$ cat src/rtl/display_scan_if.sv
// Bundles the update strobe/data going into the scan controller and the
// decoder/digit-select signals coming out of it.
interface display_scan_if;
  logic        LOAD;
  logic [11:0] CODES;
  logic [3:0]  EN_MASK;
  logic        DEC_A;
  logic        DEC_B;
  logic        DEC_C;
  logic [3:0]  DIG_N;
  logic        LOAD_ACK;
  logic        FRAME;

  modport master (
    output LOAD, CODES, EN_MASK,
    input  DEC_A, DEC_B, DEC_C, DIG_N, LOAD_ACK, FRAME
  );

  modport slave (
    input  LOAD, CODES, EN_MASK,
    output DEC_A, DEC_B, DEC_C, DIG_N, LOAD_ACK, FRAME
  );
endinterface

$ cat src/rtl/display_scan_controller.sv
// Round-robin scan of four digits through one shared 3-bit decoder, with a
// blanking gap before each digit and frame-synchronous code/mask updates.
module display_scan_controller #(
  parameter int PRESCALE     = 50000,
  parameter int BLANK_CYCLES = 4
) (
  input  logic          CLK,
  input  logic          RST,
  display_scan_if.slave bus
);

  localparam int CNT_MAX = (PRESCALE > BLANK_CYCLES) ? PRESCALE : BLANK_CYCLES;
  localparam int CNT_W   = (CNT_MAX > 1) ? $clog2(CNT_MAX) : 1;
  localparam logic [CNT_W-1:0] BLANK_LAST = CNT_W'(BLANK_CYCLES - 1);
  localparam logic [CNT_W-1:0] DRIVE_LAST = CNT_W'(PRESCALE - 1);

  typedef enum logic {ST_BLANK, ST_DRIVE} state_e;

  state_e           state_q;
  logic [1:0]       idx_q;
  logic [CNT_W-1:0] cnt_q;
  logic [11:0]      codes_q;
  logic [3:0]       mask_q;
  logic [11:0]      pend_codes_q;
  logic [3:0]       pend_mask_q;
  logic             pend_vld_q;
  logic [3:0]       dig_n_q;
  logic [2:0]       dec_q;
  logic             ack_q;
  logic             frame_q;

  logic [1:0]  idx_d;
  logic        apply;
  logic        upd;
  logic [11:0] codes_d;
  logic [3:0]  mask_d;
  logic [3:0]  drive_dig_n;

  function automatic logic [2:0] code_of(input logic [11:0] codes, input logic [1:0] idx);
    case (idx)
      2'd0:    code_of = codes[2:0];
      2'd1:    code_of = codes[5:3];
      2'd2:    code_of = codes[8:6];
      default: code_of = codes[11:9];
    endcase
  endfunction

  // The apply edge is the last DRIVE cycle of digit 3; a LOAD on that very
  // cycle bypasses the pending registers.
  always_comb begin
    idx_d       = idx_q + 2'd1;
    apply       = (state_q == ST_DRIVE) && (cnt_q == DRIVE_LAST) && (idx_q == 2'd3);
    upd         = bus.LOAD || pend_vld_q;
    codes_d     = codes_q;
    mask_d      = mask_q;
    if (apply && upd) begin
      codes_d = bus.LOAD ? bus.CODES   : pend_codes_q;
      mask_d  = bus.LOAD ? bus.EN_MASK : pend_mask_q;
    end
    drive_dig_n = ~({3'b000, mask_q[idx_q]} << idx_q);
  end

  always_ff @(posedge CLK) begin
    if (bus.LOAD) begin
      pend_codes_q <= bus.CODES;
      pend_mask_q  <= bus.EN_MASK;
    end
  end

  always_ff @(posedge CLK) begin
    if (RST) begin
      state_q    <= ST_BLANK;
      idx_q      <= 2'd0;
      cnt_q      <= '0;
      codes_q    <= '0;
      mask_q     <= '0;
      pend_vld_q <= 1'b0;
      dig_n_q    <= 4'b1111;
      dec_q      <= 3'b000;
      ack_q      <= 1'b0;
      frame_q    <= 1'b0;
    end else begin
      ack_q   <= 1'b0;
      frame_q <= 1'b0;
      if (bus.LOAD && !apply) pend_vld_q <= 1'b1;
      case (state_q)
        ST_BLANK: begin
          if (cnt_q == BLANK_LAST) begin
            state_q <= ST_DRIVE;
            cnt_q   <= '0;
            dig_n_q <= drive_dig_n;
          end else begin
            cnt_q <= cnt_q + 1'b1;
          end
        end
        default: begin
          if (cnt_q == DRIVE_LAST) begin
            state_q <= ST_BLANK;
            cnt_q   <= '0;
            idx_q   <= idx_d;
            dig_n_q <= 4'b1111;
            dec_q   <= code_of(codes_d, idx_d);
            codes_q <= codes_d;
            mask_q  <= mask_d;
            if (apply) begin
              frame_q <= 1'b1;
              if (upd) begin
                pend_vld_q <= 1'b0;
                ack_q      <= 1'b1;
              end
            end
          end else begin
            cnt_q <= cnt_q + 1'b1;
          end
        end
      endcase
    end
  end

  assign bus.DEC_A    = dec_q[2];
  assign bus.DEC_B    = dec_q[1];
  assign bus.DEC_C    = dec_q[0];
  assign bus.DIG_N    = dig_n_q;
  assign bus.LOAD_ACK = ack_q;
  assign bus.FRAME    = frame_q;

endmodule

$ cat src/flat_wrapper.sv
// flat-port wrapper written by rule: the top's interface ports become plain ports
module display_scan_controller_flat 
#(
  parameter int PRESCALE     = 50000,
  parameter int BLANK_CYCLES = 4
)
  (CLK, RST, bus_LOAD, bus_CODES, bus_EN_MASK, bus_DEC_A, bus_DEC_B, bus_DEC_C, bus_DIG_N, bus_LOAD_ACK, bus_FRAME);
  display_scan_if bus_i ();
  input  logic CLK;
  input  logic RST;
  input wire logic [$bits(bus_i.LOAD)-1:0] bus_LOAD;
  input wire logic [$bits(bus_i.CODES)-1:0] bus_CODES;
  input wire logic [$bits(bus_i.EN_MASK)-1:0] bus_EN_MASK;
  output wire logic [$bits(bus_i.DEC_A)-1:0] bus_DEC_A;
  output wire logic [$bits(bus_i.DEC_B)-1:0] bus_DEC_B;
  output wire logic [$bits(bus_i.DEC_C)-1:0] bus_DEC_C;
  output wire logic [$bits(bus_i.DIG_N)-1:0] bus_DIG_N;
  output wire logic [$bits(bus_i.LOAD_ACK)-1:0] bus_LOAD_ACK;
  output wire logic [$bits(bus_i.FRAME)-1:0] bus_FRAME;
  assign bus_i.LOAD = bus_LOAD;
  assign bus_i.CODES = bus_CODES;
  assign bus_i.EN_MASK = bus_EN_MASK;
  assign bus_DEC_A = bus_i.DEC_A;
  assign bus_DEC_B = bus_i.DEC_B;
  assign bus_DEC_C = bus_i.DEC_C;
  assign bus_DIG_N = bus_i.DIG_N;
  assign bus_LOAD_ACK = bus_i.LOAD_ACK;
  assign bus_FRAME = bus_i.FRAME;
  display_scan_controller #(.PRESCALE(PRESCALE), .BLANK_CYCLES(BLANK_CYCLES)) u_core (.CLK(CLK), .RST(RST), .bus(bus_i));
endmodule
$ cat config.mk
export PLATFORM = ihp-sg13g2
export DESIGN_NAME = display_scan_controller_flat
export DESIGN_NICKNAME = d
export VERILOG_FILES = /design/src/rtl/display_scan_if.sv /design/src/rtl/display_scan_controller.sv /design/src/flat_wrapper.sv
export SDC_FILE = /design/constraint.sdc
export NUM_CORES = 1
export LEC_CHECK = 0
export BUFFER_PORTS_ARGS = -buffer_cell sg13g2_buf_4
export CAP_MARGIN = 15
export CELL_PAD_IN_SITES_DETAIL_PLACEMENT = 0
export CELL_PAD_IN_SITES_GLOBAL_PLACEMENT = 2
export CORE_ASPECT_RATIO = 1.75
export CORE_MARGIN = 22
export CORE_UTILIZATION = 37
export DETAILED_ROUTE_END_ITERATION = 12
export PLACE_DENSITY = 0.84
export SLEW_MARGIN = 20
export SYNTH_ARGS = -nofsm -noshare
export SYNTH_HDL_FRONTEND = slang
export SYNTH_SLANG_ARGS = --single-unit
$ cat constraint.sdc
create_clock -name CLK -period 1.2 [get_ports CLK]
set_input_delay 0.06 -clock CLK [delete_from_list [all_inputs] [get_ports CLK]]
set_output_delay 0.06 -clock CLK [all_outputs]
set_load 0.02 [all_outputs]
Word level (Yosys, flattened, before mapping)
Index checks and enable logic that the tools add are counted.
{"block": "totals", "ff_bits": 61, "in_bits": 19, "wordCells": 61}
{"block": "op_classes", "addsub": 2, "n_lt_le_gt_ge": 1, "n_eq_ne": 6, "shifts": 1, "mux": 22, "bitwise": 4, "reduce_logical": 13}
{"cell": "$mux W16", "n": 3}
{"cell": "$mux W12", "n": 2}
{"cell": "$add A16 B1 Y16 const B", "n": 1}
{"cell": "$eq A16 B16 Y1 const B", "n": 1}
{"cell": "$eq A16 B2 Y1 const B", "n": 1}
{"cell": "$mux W4", "n": 4}
{"cell": "$mux W1", "n": 11}
{"cell": "$pmux W3 S3", "n": 1}
{"cell": "$eq A2 B2 Y1 const B", "n": 2}
{"cell": "$logic_and A1 B1 Y1", "n": 4}
{"cell": "$not A4 Y4", "n": 1}
{"cell": "$reduce_and A2 Y1", "n": 2}
{"cell": "$reduce_or A4 Y1", "n": 1}
{"cell": "$shl A1 B2 Y4", "n": 1}
{"cell": "$lt A2 B3 Y1 const B", "n": 1}
{"cell": "$not A1 Y1", "n": 3}
{"cell": "$reduce_and A3 Y1", "n": 1}
{"cell": "$reduce_or A3 Y1", "n": 1}
{"cell": "$add A2 B1 Y2 const B", "n": 1}
{"cell": "$bmux W1 S2", "n": 1}
{"cell": "$eq A2 B1 Y1 const B", "n": 1}
{"cell": "$logic_not A2 Y1", "n": 1}
{"cell": "$ne A2 B2 Y1 const B", "n": 1}
{"cell": "$reduce_bool A2 Y1", "n": 1}
{"cell": "other kinds (2)", "n": 2}

Longest topological paths before layout
Gate-level depths: netlist of run 1.
{"block": "logic_depth", "word_depth": 10, "depth_mapped": 8, "depth_no_buf": 5}

Worst setup path before layout of run 1
No wires, ideal clock.
{"block": "synth_path", "path_kind": "reg-to-reg", "startpoint": "register u_core.cnt_q[0]", "endpoint": "register u_core.dec_q[0]", "setup_time_ns": 0.138, "arrival_ns": 1.054, "required_time_ns": 1.062, "setup_slack_ns": 0.008, "stages_incl_launch_ff": 7, "n_path_buf": 1, "synth_period_minus_slack_ns": 1.192, "path_cell_list": "dfrbpq_1 nand4_1 nor3_2 and4_1 buf_8 nand2_2 a221oi_1"}
{"block": "synth_between", "elab_chain_cells": 6}
{"element": "start, declared", "line": "display_scan_controller.sv:21", "rtl": "logic [CNT_W-1:0] cnt_q;"}
{"element": "start signal, assigned", "line": "display_scan_controller.sv:93", "rtl": "cnt_q <= cnt_q + 1'b1;"}
{"element": "start signal, assigned", "line": "display_scan_controller.sv:113", "rtl": "cnt_q <= cnt_q + 1'b1;"}
{"element": "$eq A16 B16 Y1 (*)", "line": "display_scan_controller.sv:52, display_scan_controller.sv:97"}
{"element": "$logic_and A1 B1 Y1 (2 in a row)", "line": "display_scan_controller.sv:52", "rtl": "apply = (state_q == ST_DRIVE) && (cnt_q == DRIVE_LAST) && (idx_q == 2'd3);"}
{"element": "$logic_and A1 B1 Y1", "line": "display_scan_controller.sv:56", "rtl": "if (apply && upd) begin"}
{"element": "$mux W12", "line": "display_scan_controller.sv:56"}
{"element": "$pmux W3 S3", "line": "display_scan_controller.sv:40", "rtl": "case (idx)"}
{"element": "end signal, assigned", "line": "display_scan_controller.sv:102", "rtl": "dec_q <= code_of(codes_d, idx_d);"}
{"element": "end, declared", "line": "display_scan_controller.sv:28", "rtl": "logic [2:0] dec_q;"}
Mark *: on every way between the ends. The rest lies on a longest branch, timed or not.
A chain may end at the register's enable or synchronous reset.

Worst setup path in the final report of run 1
{"block": "layout_path", "startpoint": "register u_core.cnt_q[11]", "endpoint": "register u_core.dec_q[0]"}
The elaborated chain is that of the path after synthesis.

==> flow_summary_export.csv, run 1 <==
group,metric,value,unit
sta,fmaxAchievable,0.810,GHz
floorplan,die_h,199,microns
placement,io_buffers,27,
placement,dp.cells,369,
floorplan,die_area,26300,sq um
synthesis,synth_area_per_cell,19.9,sq um
floorplan,pin_count,28,
sta,setup_violations,22,
run_status,failed_checks,"fanout limit, setup timing",
sta,layout_setup_ws,-34.7,ps
worst_hold_path,min_path_type,"primary input to flop",
setup_path,crit_arrival,1390,ps
cts,clk_latency,290,ps
sta,final-hold-violation-count,0,
sta,final_min_period_over_clock_period,103,%
pwr,power.sequential.fraction,49.0,%
final_layout,regArea,2990,sq um
synthesis,synth.most_common_cell,"sg13g2_dfrbpq_1",
setup_path,worstPathMaxFanout,5,
synthesis,yosysWarningCount,1,
setup_path,end_kind,"flop",
pwr,ir_drop,6.83,mV
floorplan,design.core.area,13400,sq um
setup_path,cp-start-kind,"flop",
routing,drt_pass1_iterations,4,
placement,detailed_place_hpwl,6.34,mm
sta,finClkSkew,3.12,ps
final_layout,flow.area_growth_from_synthesis,47.7,%
sta,max_slew.worst_pin.slew,277,ps
sta,drv_fanout,1,
setup_path,crit_type,"flop to flop",
synthesis,synth_comb_area_leader,"simple AND/OR/NAND/NOR gates",
grt,grt_first_pass_wirelength,13.6,mm
synthesis,synth.top_cell.area_share,59.0,%
synthesis,netlist-cell-type-count,31,
floorplan,start_util,37.9,%
synthesis,synth_seq_area_share,59.0,%
cts,cts_max_path_buffers,2,
pwr,p_int,4.90,mW
job,cap_violations,0,
pwr,p_total,5.73,mW
synthesis,netlist_instances,255,
sta,grt_setup_unrepaired,"yes",
final_layout,final_cells,418,
synthesis,ys_top_cells_by_area,"sg13g2_dfrbpq_1 59%, sg13g2_nand2_1 6.2%, sg13g2_mux2_1 5.4%",
placement,detailed_place.area,6080,sq um
routing,viasPerCell,4.98,
final_layout,final_instance_area,7480,sq um
routing,dr_total_vias,2081,
routing,routed_wire_length_per_instance,20.0,microns
final_layout,drive_gt1_share,25.6,%
grt,grt-ovfl-total,0,
synthesis,synth_compound_gate_area_share,4.76,%
floorplan,well_tap_count,0,
worst_hold_path,worst_hold_path.num_cells,2,
pwr,combPwrFrac,3.5,%
pwr,power_switching_share,14.4,%
floorplan,die-width,132,microns
sta,report.final.slew_viol_count,0,
routing,drt_first_iter_violations,58,
setup_path,worst-endpoint-required,1350,ps
floorplan,num_rows,40,
synthesis,ys_ff_latch,61,
routing,ant_nets,0,
synthesis,synthFlopType,"sg13g2_dfrbpq_1",
pwr,part_of_the_power_in_the_clock_network,47.6,%
pwr,power-per-cell-area,766,nW/um^2
final_layout,n_antenna_cell,0,
cts,number_of_clock_sinks,61,
sta,worst_hold_slack,43.6,ps
cts,worst_setup_hold_path_clk_slew,30,ps
synthesis,netlist.top_cell.by_area,"sg13g2_dfrbpq_1",
grt,globalRouteTotalUtil,4.86,%
pwr,power.static_leakage,417,nW
synthesis,yosys.area_share.xor_xnor,4.58,%
final_layout,fillers,739,
cts,tritoncts_clock_tree,"done",
cts,cts_made_buffers,17,
cts,max_h_tree_level,4,
run_status,status,"finished, violations left",
routing,wirelength,8.36,mm
cts,cts.root.buffer_cell,"sg13g2_buf_8",
pwr,net_switching_power_figure,0.828,mW
synthesis,synthTopCellsByCount,"61 x sg13g2_dfrbpq_1, 43 x sg13g2_nand2_1, 27 x sg13g2_nor2_1, 17 x sg13g2_a21oi_1, 15 x sg13g2_mux2_1",
synthesis,post_synth_mux_area_share,8.42,%
final_layout,multi_input_comb_area,2000,sq um
grt,antenna_found_initial,0,
final_layout,design.final.nets,436,
synthesis,synth_simple_gate_area_share,18.7,%
setup_path,worst-r2r-cell-count,7,
sta,period_minus_slack,1230,ps
grt,pin_count_of_the_biggest_net_entering_global_routing,17,
grt,first_global_vias,2230,
synthesis,netlist_area,5070,sq um
final_layout,final_core_utilization,56.0,%
placement,finalWeightedCongestion,0.498,
sta,timing.max_slew.rel_slack,89.0,%
routing,total_drc_errors_in_the_routed_layout,0,
[worst max-delay path, cell delays in order (launching register included)]
cell and delay (ps):
sg13g2_dfrbpq_1 170, sg13g2_or4_1 210, sg13g2_nor4_2 160, sg13g2_buf_1 130, sg13g2_nand3_1 100, sg13g2_buf_2 110
sg13g2_buf_8 80, sg13g2_a221oi_1 120
[cells in the final DEF (no fill, tap or decap), drive strengths merged, types with 13 or more instances in the layout]
cell type	count
dfrbpq	61
dlygate4sd3	17
buf	99
nor2	27
mux2	17
tiehi	61
nand2	46
nor3	13
a21oi	17
[stage by stage]
step | TNS (ps) | worst slack, ps
4_1_cts | -450 | -36.9
6_report | -334 | -34.7
3_3_place_gp | -619 | -39.1
5_1_grt | -2990 | -120
3_5_place_dp | -943 | -64.2
2_1_floorplan | 0 | 8.27
[repair_timing]
action / in CTS / in global routing
setup buffers: 3 / 9
pin swaps: 21 / 7
endpoints found under the hold margin: 17 / 0
hold buffers: 17 / 0
resized for setup: 36 / 15
cloned: 0 / 0
endpoints found under the setup margin: 26 / 37
[routing by layer]
metal / vias up / part of all wire [%] / GRT usage (%) / routed length [microns]
Metal1: 1182 / - / - / -
Metal2: 871 / 61 / 13.2 / 5120
Metal3: 28 / 36 / 6.90 / 3050
Metal4: 0 / 2.3 / 0.179 / 193
Metal5: - / 0 / 0 / 0
[path summary, 6_finish.rpt]
| path | start | end | slack [ps] |
|---|---|---|---|
| setup / recovery | u_core.cnt_q[11] | u_core.dec_q[0] | -30 |
| hold / removal | bus_LOAD | u_core.pend_codes_q[3] | 40 |
| setup reg to reg | u_core.cnt_q[11] | u_core.dec_q[0] | -30 |
| hold reg to reg | u_core.mask_q[0] | u_core.mask_q[0] | 290 |
[area by class of cell]
cell class / instances / area share, %
timing repair buffer: 99 / 16.8
clock inverter: 3 / 0.218
sequential: 61 / 39.9
clock buffer: 17 / 10.0
multi-input combinational: 171 / 26.7
tie: 61 / 5.92
inverter: 6 / 0.437
[power groups by stage]
stage	combinational, mW	clock [mW]	sequential (mW)
2_1_floorplan	0.0945	0	2.83
3_3_place_gp	0.153	0	2.83
3_5_place_dp	0.156	0	2.83
4_1_cts	0.195	2.78	2.81
5_1_grt	0.221	2.86	2.81
6_report	0.199	2.73	2.81
[logic make-up after synthesis]
kind of cell / after synthesis
and+or+nand+nor: 111
DFF: 61
buffers and inverters: 22
xor gates and xnor gates: 16
other: 1
muxes: 20
AOI/OAI and AO/OA: 24
[sequential cells by signal (all words and copies together) (netlist names)]
name / count
u_core.bus.DIG_N: 4
u_core.bus.FRAME: 1
u_core.bus.LOAD_ACK: 1
u_core.cnt_q: 16
u_core.codes_q: 12
u_core.dec_q: 3
u_core.idx_q: 2
u_core.mask_q: 4
u_core.pend_codes_q: 12
u_core.pend_mask_q: 4
u_core.pend_vld_q: 1
u_core.state_q: 1
Power figures use the tool's default switching activity.
==> run 2, diff against run 1 <==
--- a/config.mk
+++ b/config.mk
@@ -14,6 +14,7 @@
 export CORE_UTILIZATION = 37
 export DETAILED_ROUTE_END_ITERATION = 12
 export PLACE_DENSITY = 0.84
+export REMOVE_ABC_BUFFERS = 1
 export SLEW_MARGIN = 20
 export SYNTH_ARGS = -nofsm -noshare
 export SYNTH_HDL_FRONTEND = slang
==> run 2 against run 1 <==
  * The run still ends with fanout limit, setup timing unresolved
  * Register-to-register slack better by 30 ps
  * Clock power hardly changed
  * Via count is 2.2% lower
==> flow_summary_export.csv, run 2 (synthesis gave the netlist of run 1 again) <==
group,metric,value,unit
final_layout,flow.area_growth_from_synthesis,44.6,%
sta,final_min_period_over_clock_period,101,%
final_layout,final_cells,411,
setup_path,critical-path-max-stage-delay,210,ps
sta,final-hold-violation-count,0,
run_status,status,"finished, violations left",
sta,period_minus_slack,1210,ps
final_layout,n_antenna_cell,0,
final_layout,most-common-layout-cells,"61 x sg13g2_tiehi, 59 x sg13g2_dfrbpq_1, 34 x sg13g2_buf_1, 28 x sg13g2_nand2_1, 28 x sg13g2_buf_4",
placement,detailed_place_hpwl,6.59,mm
floorplan,design.core.area,13400,sq um
setup_path,worst-endpoint-required,1360,ps
sta,layout_setup_ws,-6.08,ps
final_layout,regArea,2990,sq um
routing,route.metal3.wl,2.92,mm
pwr,power.static_leakage,424,nW
cts,tritoncts_clock_tree,"done",
final_layout,multi_input_comb_area,1980,sq um
grt,antenna_found_initial,0,
final_layout,reg_top3,"u_core.cnt_q (16), u_core.codes_q (12), u_core.pend_codes_q (12)",
worst_hold_path,min_path_type,"primary input to flop",
routing,metal4RoutedLength,70,microns
routing,dr_total_vias,2036,
sta,timing.max_slew.rel_slack,88.9,%
floorplan,pin_count,28,
setup_path,crit_arrival,1370,ps
placement,pre_cts_slack,-34.8,ps
setup_path,rrSetupSlack,-6,ps
setup_path,worst_path_max_delay_cell,"sg13g2_or4_1",
setup_path,cp_num_buf_inv,2,
cts,max_h_tree_level,4,
setup_path,cp-start-kind,"flop",
cts,worst_setup_hold_path_clk_slew,30,ps
cts,number_of_clock_sinks,61,
placement,dp.cells,370,
sta,report.final.slew_viol_count,0,
setup_path,end_kind,"flop",
sta,max_slew.worst_pin.slew,279,ps
setup_path,crit_type,"flop to flop",
routing,total_drc_errors_in_the_routed_layout,0,
setup_path,worstPathMaxFanout,5,
cts,cts_made_buffers,17,
final_layout,largest_register,"u_core.cnt_q",
setup_path,cell_by_cell_trace_of_the_critical_path,"or4_1, nor4_2, buf_2, buf_1, and4_2, nor2_2, a22oi_1",
routing,routed_length_on_metal2,5.65,mm
sta,setup-tns-final,-6.08,ps
routing,viasPerCell,4.95,
routing,wirelength,8.64,mm
floorplan,die_area,26300,sq um
floorplan,num_rows,40,
placement,io_buffers,27,
sta,setup_violations,1,
sta,drv_fanout,1,
routing,drt_first_iter_violations,65,
final_layout,design.final.nets,429,
grt,pin_count_of_the_biggest_net_entering_global_routing,17,
floorplan,die_h,199,microns
routing,drt_pass1_iterations,4,
routing,ant_nets,0,
floorplan,start_util,37.9,%
final_layout,drive_gt1_share,24.1,%
pwr,ir_drop,9.04,mV
final_layout,fillers,754,
cts,cts_max_path_buffers,2,
setup_path,timing.critical_path.max_delay_family,"simple AND/OR/NAND/NOR gates",
grt,grt_first_pass_wirelength,14.0,mm
sta,fmaxAchievable,0.829,GHz
floorplan,die-width,132,microns
job,cap_violations,0,
final_layout,largest_register_ff_count,16,
floorplan,well_tap_count,0,
routing,routed_wire_length_per_instance,21.0,microns
sta,grt_setup_unrepaired,"yes",
grt,globalRouteTotalUtil,5.01,%
cts,cts.root.buffer_cell,"sg13g2_buf_8",
grt,grt-ovfl-total,0,
run_status,failed_checks,"fanout limit, setup timing",
grt,first_global_vias,2250,
sta,finClkSkew,6.20,ps
placement,finalWeightedCongestion,0.491,
cts,clk_latency,290,ps
pwr,power-per-cell-area,785,nW/um^2
final_layout,layout_commonest_cell,"sg13g2_tiehi",
==> run 2: cell count changes in the layout (fill, tap and decap cells not counted), moves of 3 or more <==
cell,delta
sg13g2_buf_8,-3
sg13g2_buf_1,-3
sg13g2_nand2_2,-6
sg13g2_nand2_1,+6
==> run 2: worst paths after layout <==
path | depth (start not counted) | end | start
setup / recovery | 7 | u_core.bus.DIG_N[3] | u_core.cnt_q[11]
hold / removal | 3 | u_core.cnt_q[8] | RST
setup reg to reg | 7 | u_core.bus.DIG_N[3] | u_core.cnt_q[11]
hold reg to reg | 2 | u_core.mask_q[1] | u_core.mask_q[1]
==> run 2: per-layer routing <==
metal,vias to the layer above,track usage [%],share of wire [%]
Metal5,-,0,0
Metal4,0,0,0.81
Metal3,18,6.28,34
Metal2,853,14.9,65
Metal1,1165,-,-
==> run 2: worst reg2reg max path: stages, from the launching register on <==
cell and delay (ps):
sg13g2_dfrbpq_1 170, sg13g2_or4_1 210, sg13g2_nor4_2 120, sg13g2_buf_2 130
sg13g2_buf_1 80, sg13g2_and4_2 210, sg13g2_nor2_2 80, sg13g2_a22oi_1 80
==> run 2: area by class of cell <==
cell class	count	area share (%)
clock buffers	17	10.2
tie cells	61	6.05
inverters	6	0.446
multi-input cells	171	27.0
clock inverters	3	0.223
flip-flops and latches	61	40.9
repair buffers	92	15.2
==> run 2: power by group <==
group          internal (mW)  switching [mW]
registers               2.80          0.0141
clock network           2.00           0.738
logic                  0.115          0.0889
==> run 2: what timing repair did <==
action | CTS | global route
endpoints found under the setup margin | 24 | 35
hold buffers | 16 | 0
pin swaps | 7 | 21
hold endpoints to repair | 16 | 0
gates resized for setup | 11 | 35
setup buffers | 3 | 3
cloned | 0 | 0
==> run 2: through the flow <==
stage / hold WS [ps] / power, mW / area [sq um] / util [%]
2_1_floorplan: 113 / 2.90 / 5310 / -
3_3_place_gp: 276 / 2.99 / 6060 / 45.4
3_5_place_dp: 270 / 2.99 / 6060 / 45.4
4_1_cts: 6.94 / 5.80 / 7140 / 53.5
5_1_grt: 18.4 / 5.91 / 7320 / 54.8
6_report: 23.9 / 5.75 / 7320 / 54.8
==> run 3, diff against run 2 <==
--- a/config.mk
+++ b/config.mk
@@ -13,6 +13,7 @@
 export CORE_MARGIN = 22
 export CORE_UTILIZATION = 37
 export DETAILED_ROUTE_END_ITERATION = 12
+export MAX_ROUTING_LAYER = Metal4
 export PLACE_DENSITY = 0.84
 export REMOVE_ABC_BUFFERS = 1
 export SLEW_MARGIN = 20
==> run 3 against run 2 <==
  * The flow still finishes with violations (fanout limit, setup timing)
  * Die area stayed put
  * Combinational power about the same
  * Design area grew 1.2%
  * Worst hold slack barely moved
  * Core utilization up 0.65 points
  * Maximum frequency shrank 0.65%
  * Worst setup slack worse by 7.9 ps
  * Sequential power about the same
  * Largest power group unchanged
  * Clock skew decreased by 1.3 ps
  * Routed wire length fell by 0.36%
==> flow_summary_export.csv, run 3 (synthesis gave the netlist of run 1 again) <==
group,metric,value,unit
pwr,power-per-cell-area,776,nW/um^2
routing,drt_pass1_iterations,4,
cts,cts_max_path_buffers,2,
cts,tritoncts_clock_tree,"done",
final_layout,largest_register,"u_core.cnt_q",
grt,grt_first_pass_wirelength,14.0,mm
routing,ant_nets,0,
routing,total_drc_errors_in_the_routed_layout,0,
floorplan,num_rows,40,
placement,detailed_place.area,6060,sq um
grt,globalRouteTotalUtil,6.98,%
routing,viasPerCell,4.91,
setup_path,end_kind,"flop",
sta,drv_fanout,1,
placement,detailed_place_hpwl,6.59,mm
sta,period_minus_slack,1210,ps
worst_hold_path,worst_hold_path.num_cells,3,
pwr,p_total,5.75,mW
final_layout,final_cells,413,
final_layout,most-common-layout-cells,"61 x sg13g2_tiehi, 59 x sg13g2_dfrbpq_1, 35 x sg13g2_buf_1, 28 x sg13g2_buf_4, 25 x sg13g2_nand2_1",
final_layout,final_core_utilization,55.5,%
grt,antenna_found_initial,0,
grt,pin_count_of_the_biggest_net_entering_global_routing,17,
grt,grt-ovfl-total,0,
sta,report.final.slew_viol_count,0,
cts,worst_setup_hold_path_clk_slew,30,ps
setup_path,worst-r2r-cell-count,8,
worst_hold_path,min_delay_worst_endpoint,"u_core.cnt_q[8]",
cts,number_of_clock_sinks,61,
routing,wirelength,8.61,mm
floorplan,die_area,26300,sq um
job,cap_violations,0,
sta,timing.max_slew.rel_slack,89.0,%
setup_path,cp-start-kind,"flop",
routing,drt_first_iter_violations,56,
sta,setup-tns-final,-61.9,ps
cts,max_h_tree_level,4,
worst_hold_path,hold_path.startpoint,"RST",
final_layout,flow.area_growth_from_synthesis,46.3,%
placement,finalWeightedCongestion,0.598,
sta,final_min_period_over_clock_period,101,%
setup_path,crit_arrival,1380,ps
sta,finClkSkew,4.90,ps
sta,setup_violations,10,
setup_path,launch_point_of_the_worst_reg_to_reg_path,"u_core.cnt_q[11]",
grt,first_global_vias,2270,
floorplan,start_util,37.9,%
final_layout,design.final.nets,431,
floorplan,die_h,199,microns
setup_path,crit_type,"flop to flop",
setup_path,regToRegEndpoint,"u_core.dec_q[2]",
final_layout,largest_register_ff_count,16,
routing,dr_total_vias,2026,
sta,worst_hold_slack,23.4,ps
final_layout,n_antenna_cell,0,
run_status,failed_checks,"fanout limit, setup timing",
sta,fmaxAchievable,0.824,GHz
final_layout,reg_top3,"u_core.cnt_q (16), u_core.codes_q (12), u_core.pend_codes_q (12)",
setup_path,worstPathMaxFanout,5,
cts,cts.root.buffer_cell,"sg13g2_buf_8",
final_layout,drive_gt1_share,26.4,%
worst_hold_path,min_path_type,"primary input to flop",
cts,cts_made_buffers,17,
placement,io_buffers,27,
floorplan,die-width,132,microns
pwr,ir_drop,9.02,mV
routing,routed_wire_length_per_instance,20.8,microns
sta,layout_setup_ws,-13.9,ps
sta,grt_setup_unrepaired,"yes",
cts,clk_latency,290,ps
placement,pre_cts_slack,-34.8,ps
placement,dp.cells,370,
floorplan,design.core.area,13400,sq um
final_layout,final_instance_area,7410,sq um
floorplan,well_tap_count,0,
setup_path,worst-endpoint-required,1360,ps
run_status,status,"finished, violations left",
setup_path,rrSetupSlack,-10,ps
final_layout,layout_commonest_cell,"sg13g2_tiehi",
sta,final-hold-violation-count,0,
sta,max_slew.worst_pin.slew,277,ps
floorplan,pin_count,28,
pwr,power.static_leakage,419,nW
## run 3: worst max-delay path by stage
| stage | startpoint | to | slack, ps | cells past startpoint |
|---|---|---|---|---|
| after floorplan | u_core.cnt_q[0] | u_core.codes_q[0] | -180 | 5 |
| after global placement | u_core.cnt_q[0] | u_core.cnt_q[15] | -10 | 6 |
| after CTS | u_core.cnt_q[11] | u_core.dec_q[1] | -20 | 6 |
| after global routing | u_core.cnt_q[11] | u_core.dec_q[1] | -90 | 6 |
| after detailed placement | u_core.cnt_q[0] | u_core.cnt_q[15] | -30 | 6 |
| final | u_core.cnt_q[11] | u_core.dec_q[2] | -10 | 8 |
## run 3: layout make-up
| cell class | count | area [sq um] |
|---|---|---|
| Tie cell | 61 | 443 |
| Inverter | 6 | 32.7 |
| Clock buffer | 17 | 749 |
| Fill cell | 752 | 5940 |
| Timing Repair Buffer | 94 | 1160 |
| Clock inverter | 3 | 16.3 |
| Multi-Input combinational cell | 171 | 2020 |
| Sequential cell | 61 | 2990 |
## run 3: where the power goes
group | switching [mW] | total [mW] | internal (mW)
combinational | 0.0898 | 0.205 | 0.115
sequential | 0.0140 | 2.81 | 2.80
clock | 0.739 | 2.74 | 2.00
## run 3: metal layers
layer / routed length [microns] / part of all wire [%] / GRT usage, %
Metal5: 0 / 0 / -
Metal4: 26 / 0.30 / 0
Metal3: 2910 / 34 / 6.28
Metal2: 5670 / 66 / 14.9
## run 3: critical path, cell delays in order, from the launching register on
cell	delay, ps
sg13g2_dfrbpq_1	170
sg13g2_or4_1	210
sg13g2_nor4_2	120
sg13g2_buf_2	140
sg13g2_nand3_1	140
sg13g2_buf_2	130
sg13g2_buf_1	80
sg13g2_nor2_2	40
sg13g2_a221oi_1	60
## run 3: timing repair
item	in CTS	in global routing
gates resized for setup	11	47
gates cloned	0	0
hold buffers	16	0
pin swaps	7	28
setup endpoints to repair	24	33
setup buffers	3	4
hold endpoints to repair	16	0
